`config.mk`:
```
export PLATFORM = asap7
export DESIGN_NAME = dat_lookup_arbiter
export DESIGN_NICKNAME = d
export VERILOG_FILES = /design/src/rtl/dat_lookup_arbiter.sv
export SDC_FILE = /design/constraint.sdc
export NUM_CORES = 1
export LEC_CHECK = 0
export BUFFER_PORTS_ARGS = -buffer_cell BUFx2_ASAP7_75t_R
export CORE_MARGIN = 2.5
export CORE_UTILIZATION = 52
export CORNER = TC
export CTS_CLUSTER_SIZE = 8
export DETAILED_ROUTE_END_ITERATION = 16
export PLACE_DENSITY = 0.79
export SETUP_SLACK_MARGIN = 10.0
export SLEW_MARGIN = 10
export SYNTH_ARGS = -nofsm -noshare
export SYNTH_HDL_FRONTEND = slang
export SYNTH_SLANG_ARGS = --single-unit
```
`constraint.sdc`:
```
# times in ps, capacitances in fF
create_clock -name clk_i -period 430 [get_ports clk_i]
set_clock_uncertainty 10 [all_clocks]
set_input_delay 107.5 -clock clk_i [delete_from_list [all_inputs] [get_ports clk_i]]
set_output_delay 107.5 -clock clk_i [all_outputs]
set_load 1 [all_outputs]
```
`src/rtl/dat_lookup_arbiter.sv`:
```
// Shares the DAT read port between indexed flow reads and IBI address scans; one read outstanding, round-robin on ties.
// Flow ack at read-valid+1; a scan costs num x (latency+2); requesters are held off by a level req until ack/done.
module dat_lookup_arbiter #(
    parameter int DatDepth = 128,
    parameter int DatAw    = $clog2(DatDepth)
) (
    input  logic             clk_i,
    input  logic             rst_ni,
    input  logic [DatAw:0]   dat_num_entries_i,
    input  logic             flow_req_i,
    input  logic [DatAw-1:0] flow_idx_i,
    output logic             flow_ack_o,
    output logic             flow_err_o,
    output logic [63:0]      flow_entry_o,
    input  logic             ibi_req_i,
    input  logic [6:0]       ibi_addr_i,
    output logic             ibi_done_o,
    output logic             ibi_hit_o,
    output logic [DatAw-1:0] ibi_idx_o,
    output logic             ibi_reject_o,
    output logic             ibi_payload_o,
    output logic             dat_rd_req_o,
    output logic [DatAw-1:0] dat_rd_addr_o,
    input  logic             dat_rd_valid_i,
    input  logic [63:0]      dat_rd_data_i
);

    typedef enum logic [1:0] {IDLE, FLOW_WAIT, SCAN_ISSUE, SCAN_WAIT} state_t;
    typedef enum logic {GNT_FLOW, GNT_IBI} grant_t;

    localparam logic [DatAw:0] MaxNum = (DatAw+1)'(DatDepth);

    state_t           state;
    grant_t           last_grant;
    logic [6:0]       scan_addr;
    logic [DatAw:0]   num_q;
    logic [DatAw-1:0] cnt;
    logic [DatAw:0]   num_clamped;
    logic             grant_flow;
    logic             entry_hit;

    assign num_clamped = (dat_num_entries_i > MaxNum) ? MaxNum : dat_num_entries_i;
    assign grant_flow  = flow_req_i && (!ibi_req_i || last_grant == GNT_IBI);
    assign entry_hit   = !dat_rd_data_i[31] && (dat_rd_data_i[22:16] == scan_addr);

    always_ff @(posedge clk_i or negedge rst_ni) begin
        if (!rst_ni) begin
            state         <= IDLE;
            last_grant    <= GNT_IBI;
            scan_addr     <= '0;
            num_q         <= '0;
            cnt           <= '0;
            flow_ack_o    <= 1'b0;
            flow_err_o    <= 1'b0;
            flow_entry_o  <= '0;
            ibi_done_o    <= 1'b0;
            ibi_hit_o     <= 1'b0;
            ibi_idx_o     <= '0;
            ibi_reject_o  <= 1'b0;
            ibi_payload_o <= 1'b0;
            dat_rd_req_o  <= 1'b0;
            dat_rd_addr_o <= '0;
        end else begin
            flow_ack_o    <= 1'b0;
            flow_err_o    <= 1'b0;
            flow_entry_o  <= '0;
            ibi_done_o    <= 1'b0;
            ibi_hit_o     <= 1'b0;
            ibi_idx_o     <= '0;
            ibi_reject_o  <= 1'b0;
            ibi_payload_o <= 1'b0;
            dat_rd_req_o  <= 1'b0;
            unique case (state)
                IDLE: begin
                    // During the ack/done cycle the finishing requester still holds req; don't re-grant it.
                    if (!flow_ack_o && !ibi_done_o) begin
                        if (grant_flow) begin
                            last_grant <= GNT_FLOW;
                            if ({1'b0, flow_idx_i} >= num_clamped) begin
                                flow_ack_o <= 1'b1;
                                flow_err_o <= 1'b1;
                            end else begin
                                dat_rd_req_o  <= 1'b1;
                                dat_rd_addr_o <= flow_idx_i;
                                state         <= FLOW_WAIT;
                            end
                        end else if (ibi_req_i) begin
                            last_grant <= GNT_IBI;
                            scan_addr  <= ibi_addr_i;
                            num_q      <= num_clamped;
                            cnt        <= '0;
                            if (num_clamped == '0) begin
                                ibi_done_o <= 1'b1;
                            end else begin
                                state <= SCAN_ISSUE;
                            end
                        end
                    end
                end
                FLOW_WAIT: begin
                    if (dat_rd_valid_i) begin
                        flow_ack_o   <= 1'b1;
                        flow_entry_o <= dat_rd_data_i;
                        state        <= IDLE;
                    end
                end
                SCAN_ISSUE: begin
                    dat_rd_req_o  <= 1'b1;
                    dat_rd_addr_o <= cnt;
                    state         <= SCAN_WAIT;
                end
                SCAN_WAIT: begin
                    if (dat_rd_valid_i) begin
                        if (entry_hit) begin
                            ibi_done_o    <= 1'b1;
                            ibi_hit_o     <= 1'b1;
                            ibi_idx_o     <= cnt;
                            ibi_reject_o  <= dat_rd_data_i[13];
                            ibi_payload_o <= dat_rd_data_i[12];
                            state         <= IDLE;
                        end else if ({1'b0, cnt} == num_q - 1'b1) begin
                            ibi_done_o <= 1'b1;
                            state      <= IDLE;
                        end else begin
                            cnt   <= cnt + 1'b1;
                            state <= SCAN_ISSUE;
                        end
                    end
                end
                default: state <= IDLE;
            endcase
        end
    end

endmodule
```
==> metrics.md, run 1 <==
| Metric | Value |
|---|---|
| Peak supply drop | 0.00250 V |
| Async S/R FF share, synth | 1.00 |
| Root Driver | BUFx4 |
| DR pass1 iterations | 3 |
| GRT Total Usage | 0.0739 |
| Unrepaired setup endpoints after global routing | false |
| Vert. Die Dim | 16.7 um |
| Antenna Nets Post-Route | 0 |
| XOR/XNOR share of the synthesized area | 0.0362 |
| Simple-gate share of the synthesized area | 0.176 |
| Sink Count | 110 |
| First-pass GRT wire length | 2590 um |
| Detailed-route DRC error count | 0 |
| Commonest non-fill, non-tap cells in the layout | 176 x BUFx2, 114 x INVx1, 110 x DFFASRHQNx1, 110 x TIEHIx1, 72 x AND2x2 |
| Ant. Diodes | 0 |
| Syn. warnings | 1 |
| Final #Nets | 841 |
| CP Capture Type | flip-flop |
| Die Area | 279 sq um |
| Vias in the first global route | 4761 |
| WL per Instance | 2.05 um |
| Crit path launch type | flip-flop |
| Max Cap Violations | 0 |
| DR vias/cell | 6.06 |
| M4 usage | 0.0431 |
| Die width | 16.7 um |
| Tcrit/Tclk final | 0.851 |
| Final setup violation count | 0 |
| Power Total | 585 uW |
| Crit path time final | 366 ps |
| Pleak | 68.1 nW |
| CTS tree | done |
| Commonest non-fill, non-tap cell in the layout | BUFx2 |
| Via count | 5085 |
| Final hold violations | 0 |
| CTS Buf Count | 9 |
| Final wirelength | 1720 um |
| Pwr Density | 6330 nW/um^2 |
| Largest family of logic cells by synthesized area | simple AND/OR/NAND/NOR gates |
| H-tree Lvls | 3 |
| Count of unique library cells instantiated by Yosys | 39 |
| Final Max Tran Viols | 0 |
| HPWL reported at the end of detailed placement | 1430 um |
| Synth Instances | 463 |
| Drt first-iter violations | 162 |
| #FFs+latches synth | 110 |
| Synthesized area | 71.3 sq um |
| I/O pin cnt | 176 |
| Most used routing layer | M2 |
| Buffers on Ports | 175 |
| Post-cts resize count | 0 |
| Post-synthesis compound-gate area fraction | 0.110 |
| F_max | 2730 MHz |
| Post-CTS Setup Repair Bufs | 0 |
| Leading register cell type out of synthesis | DFFASRHQNx1 |
| Critical path arrival | 404 ps |
| Worst Max-Slew Pin Slew | 178 ps |
| Hold_buf cts | 0 |
| Worst skew pair latency | 67 ps |
| Area growth syn-to-layout | 29.7% |
| Final GP Congestion | 0.547 |
| WS Path Type | flip-flop to flip-flop |
| Post-synthesis adder-cell area fraction | 0.00184 |
| Initial Utilization | 0.539 |
| CTS clk-pin slew, worst paths | 31 ps |
| Standard-cell row count | 42 |
| Final setup TNS | 0 ps |
| Max Root-Sink Buffers | 2 |
| Pin count of the biggest net entering global routing | 56 |
| M2 Track Usage GR | 0.144 |
| Share of cells above drive strength 1 | 0.426 |
| Critical Path Fanout Max | 6 |
| Post-synthesis sequential area ratio | 0.585 |
| Critical Path RT | 468 ps |
| Worst Hold Class | primary input to flip-flop |
| Grt M3 use | 0.135 |
| Slew headroom | 0.443 |
| CORE AREA | 132 sq um |
| Hold_ws | 44.2 ps |
| Overflow after GRT | 0 |
| Status | complete, no violations |
| Synth Area per Inst | 0.154 sq um |
==> Yosys cell counts, types with 2 or more instances <==
library cell	n	area share
NAND2x1	6	0.0074
AO21x1	16	0.020
OA22x2	6	0.012
XNOR2x2	11	0.025
OA21x2	12	0.017
DFFASRHQNx1	110	0.58
INVx1	114	0.070
OR2x2	2	0.0025
OR3x1	15	0.018
AND4x2	2	0.0033
BUFx2	13	0.013
AO32x1	14	0.023
XOR2x2	4	0.0090
OA211x2	3	0.0049
OAI21x1	10	0.016
OR4x1	2	0.0029
OR5x2	2	0.0037
AND4x1	5	0.0072
NOR2x1	16	0.020
AND3x1	8	0.0098
AND2x2	72	0.088
AOI21x1	3	0.0049
==> final cells by class <==
| type | instances | area (sq um) |
|---|---|---|
| Clock buffer | 12 | 1.27 |
| Clock inverter | 4 | 0.365 |
| Fill cell | 686 | 39.8 |
| Inverter | 115 | 5.06 |
| Multi-Input combinational cell | 221 | 23.1 |
| Sequential cell | 110 | 41.7 |
| Tap cell | 84 | 2.45 |
| Tie cell | 110 | 4.81 |
| Timing Repair Buffer | 183 | 13.6 |
==> metal layers <==
metal,vias to the layer above,wire length [um],part of all wire
M7,-,0,0
M6,0,0,0
M5,0,161,0.094
M4,104,248,0.14
M3,384,756,0.44
M2,2704,551,0.32
M1,1893,-,-
==> metrics by stage <==
| stage | utilization | cells | instance area [sq um] | setup slack [ps] |
|---|---|---|---|---|
| after floorplan | - | 572 | 76.1 | 63.5 |
| after global placement | 0.687 | 823 | 90.8 | 37.6 |
| after detailed placement | 0.687 | 823 | 90.8 | 31.7 |
| after CTS | 0.699 | 839 | 92.4 | 65.7 |
| after global routing | 0.699 | 839 | 92.4 | 57.9 |
| final | 0.699 | 839 | 92.4 | 64.0 |
==> worst paths after layout <==
check,start,to,slack (ps),cells past startpoint
worst max-delay path,cnt[2]$_DFFE_PN0P_,cnt[3]$_DFFE_PN0P_,64,8
worst max register to register,cnt[2]$_DFFE_PN0P_,cnt[3]$_DFFE_PN0P_,64,8
worst min register to register,num_q[5]$_DFFE_PN0P_,num_q[5]$_DFFE_PN0P_,52,1
worst min-delay path,dat_rd_data_i[15],flow_entry_o[15]$_DFF_PN0_,44,2
max in group asynchronous,rst_ni,flow_entry_o[44]$_DFF_PN0_,240,2
min in group asynchronous,rst_ni,flow_entry_o[35]$_DFF_PN0_,46,1
==> flip-flops by register name, indices dropped and copies added, names as in the netlist <==
name           cells
dat_rd_addr_o      7
cnt                7
ibi_hit_o          1
flow_err_o         1
state              2
last_grant         1
ibi_done_o         1
num_q              8
scan_addr          7
flow_ack_o         1
ibi_payload_o      1
flow_entry_o      64
dat_rd_req_o       1
ibi_idx_o          7
ibi_reject_o       1
==> worst max-delay path: stages, from the launching register on <==
cell and delay, ps:
DFFASRHQNx1 88, XNOR2x2 47, OR5x1 49, NAND2x1 17, OAI21x1 10, OR3x2 45
NAND3x2 26, OA21x2 27, AO32x1 26
==> cell families (layout without fill, tap and decap cells) <==
family          Yosys count  in the layout
simple gates            135            135
other cells               1            110
buf+inv                 131            314
fa+ha+maj                 1              1
compound gates           69             69
xor+xnor                 16             16
flops                   110            110
==> report_power, final <==
| group | switching [mW] | internal, mW |
|---|---|---|
| logic | 0.0870 | 0.0926 |
| clock network | 0.0977 | 0.0574 |
| registers | 0.0215 | 0.229 |
| total | 0.206 | 0.379 |
No activity file was read; power rests on OpenSTA's default activity.
==> run 2, diff against run 1 <==
--- a/config.mk
+++ b/config.mk
@@ -11,7 +11,9 @@
 export CORNER = TC
 export CTS_CLUSTER_SIZE = 8
 export DETAILED_ROUTE_END_ITERATION = 16
+export MAX_ROUTING_LAYER = M5
 export PLACE_DENSITY = 0.79
+export RECOVER_POWER = 50
 export SETUP_SLACK_MARGIN = 10.0
 export SLEW_MARGIN = 10
 export SYNTH_ARGS = -nofsm -noshare
==> run 2 against run 1 <==
Against the previous run: sequential share of layout area rose by 0.064 points; via count fell by 0.90%; global-route usage rose by 2.1 points; worst hold slack barely moved; fmax fell by 0.33%; non-clock buffer count did not move; critical endpoint unchanged; die area did not move.
==> metrics.md, run 2 (synthesis gave the netlist of run 1 again) <==
| Metric | Value |
|---|---|
| Final Max Tran Viols | 0 |
| Commonest non-fill, non-tap cell in the layout | BUFx2 |
| CORE AREA | 132 sq um |
| Max Cap Violations | 0 |
| Pwr Density | 6310 nW/um^2 |
| Final setup violation count | 0 |
| H-tree Lvls | 3 |
| Worst path cell trace | XNOR2x2 > OR5x1 > NAND2x1 > OAI21x1 > OR3x2 > NAND3x2 > OA21x2 > AO32x1 |
| # fillers | 706 |
| Overflow after GRT | 0 |
| Commonest non-fill, non-tap cells in the layout | 181 x BUFx2, 114 x INVx1, 110 x DFFASRHQNx1, 110 x TIEHIx1, 72 x AND2x2 |
| Antenna Nets Post-Route | 0 |
| Slowest cell on crit path | DFFASRHQNx1 |
| M4 WL post-DR | 223 um |
| Standard-cell row count | 42 |
| Status | complete, no violations |
| Post-cts resize count | 0 |
| Crit path time final | 367 ps |
| Vias in the first global route | 4715 |
| WL per Instance | 2.03 um |
| Hold_buf cts | 0 |
| Largest registers | flow_entry_o x64, num_q x8 |
| Finished Core Util | 0.698 |
| Tcrit/Tclk final | 0.854 |
| Pin count of the biggest net entering global routing | 56 |
| Die Area | 279 sq um |
| DR vias/cell | 6.01 |
| Sink Count | 110 |
| Flip-flop count of the largest register after layout | 64 |
| Final hold violations | 0 |
| Pleak | 67.8 nW |
| Initial Utilization | 0.539 |
| Area growth syn-to-layout | 29.5% |
| CP Capture Type | flip-flop |
| Drt first-iter violations | 125 |
| Slew headroom | 0.239 |
| Final setup TNS | 0 ps |
| Worst Max-Slew Pin Slew | 244 ps |
| Share of cells above drive strength 1 | 0.426 |
| Detailed-route DRC error count | 0 |
| Peak supply drop | 0.00247 V |
| I/O pin cnt | 176 |
| Critical Path Fanout Max | 6 |
| CTS clk-pin slew, worst paths | 31 ps |
| Via count | 5039 |
| F_max | 2720 MHz |
| Delay of the slowest critical-path stage | 87 ps |
| Critical path arrival | 406 ps |
| Root Driver | BUFx4 |
| Wl on M2 | 579 um |
| CTS Buf Count | 9 |
| Crit path launch type | flip-flop |
| Critical Path RT | 469 ps |
| Post-CTS Setup Repair Bufs | 0 |
| First-pass GRT wire length | 2560 um |
| Most flops, register | flow_entry_o |
| Final GP Congestion | 0.572 |
| Worst Hold Class | primary input to flip-flop |
| DR pass1 iterations | 3 |
| M3 WL | 764 um |
| Buffers on Ports | 175 |
| Final #Nets | 841 |
| WS Path Type | flip-flop to flip-flop |
| HPWL reported at the end of detailed placement | 1420 um |
| Die width | 16.7 um |
| Final wirelength | 1700 um |
| Vert. Die Dim | 16.7 um |
| CTS tree | done |
| Ant. Diodes | 0 |
| GRT Total Usage | 0.0948 |
| Power Total | 583 uW |
| Worst skew pair latency | 68 ps |
| Max Root-Sink Buffers | 2 |
| Unrepaired setup endpoints after global routing | false |
## run 2: path summary, 6_finish.rpt
path	start	endpoint	slack, ps	depth (start not counted)
max reg2reg	cnt[2]$_DFFE_PN0P_	cnt[3]$_DFFE_PN0P_	63	8
min in group asynchronous	rst_ni	flow_entry_o[35]$_DFF_PN0_	66	1
min reg2reg	num_q[5]$_DFFE_PN0P_	num_q[5]$_DFFE_PN0P_	52	1
max in group asynchronous	rst_ni	flow_entry_o[0]$_DFF_PN0_	165	2
max	cnt[2]$_DFFE_PN0P_	cnt[3]$_DFFE_PN0P_	63	8
min	dat_rd_data_i[2]	flow_entry_o[2]$_DFF_PN0_	44	2
## run 2: through the flow
stage | std cells | worst slack [ps] | hold slack [ps] | area (sq um)
floorplan | 572 | 63.5 | 50.5 | 76.1
global placement | 823 | 37.6 | 53.2 | 90.8
detailed placement | 823 | 31.7 | 54.2 | 90.8
CTS | 839 | 64.6 | 42.0 | 92.4
global route | 839 | 57.4 | 38.4 | 92.3
finish | 839 | 62.8 | 44.2 | 92.3
## run 2: power by group
part	total [mW]	internal, mW	switching (mW)
Clock	0.154	0.0573	0.0971
Sequential	0.250	0.229	0.0210
Combinational	0.179	0.0917	0.0868
## run 2: critical path, delay by kind of cell (launching register included)
| family | cells | cell delay [ps] |
|---|---|---|
| AOI/OAI and AO/OA | 3 | 63 |
| xor gates and xnor gates | 1 | 47 |
| DFF | 1 | 87 |
| and+or+nand+nor | 4 | 140 |
## run 2: cell type report
type | instances | area [sq um] | area share
flip-flops and latches | 110 | 41.7 | 0.452
clock buffers | 12 | 1.27 | 0.0137
inverters | 115 | 5.06 | 0.0548
well taps | 84 | 2.45 | 0.0265
tie cells | 110 | 4.81 | 0.0521
multi-input cells | 221 | 23.1 | 0.251
clock inverters | 4 | 0.365 | 0.00395
repair buffers | 183 | 13.5 | 0.146
## run 2: routing by layer
layer | global-route usage | part of all wire | vias up
M7 | - | 0 | -
M6 | - | 0 | 0
M5 | 0.0344 | 0.077 | 0
M4 | 0.0386 | 0.13 | 102
M3 | 0.138 | 0.45 | 365
M2 | 0.147 | 0.34 | 2679
M1 | - | - | 1893
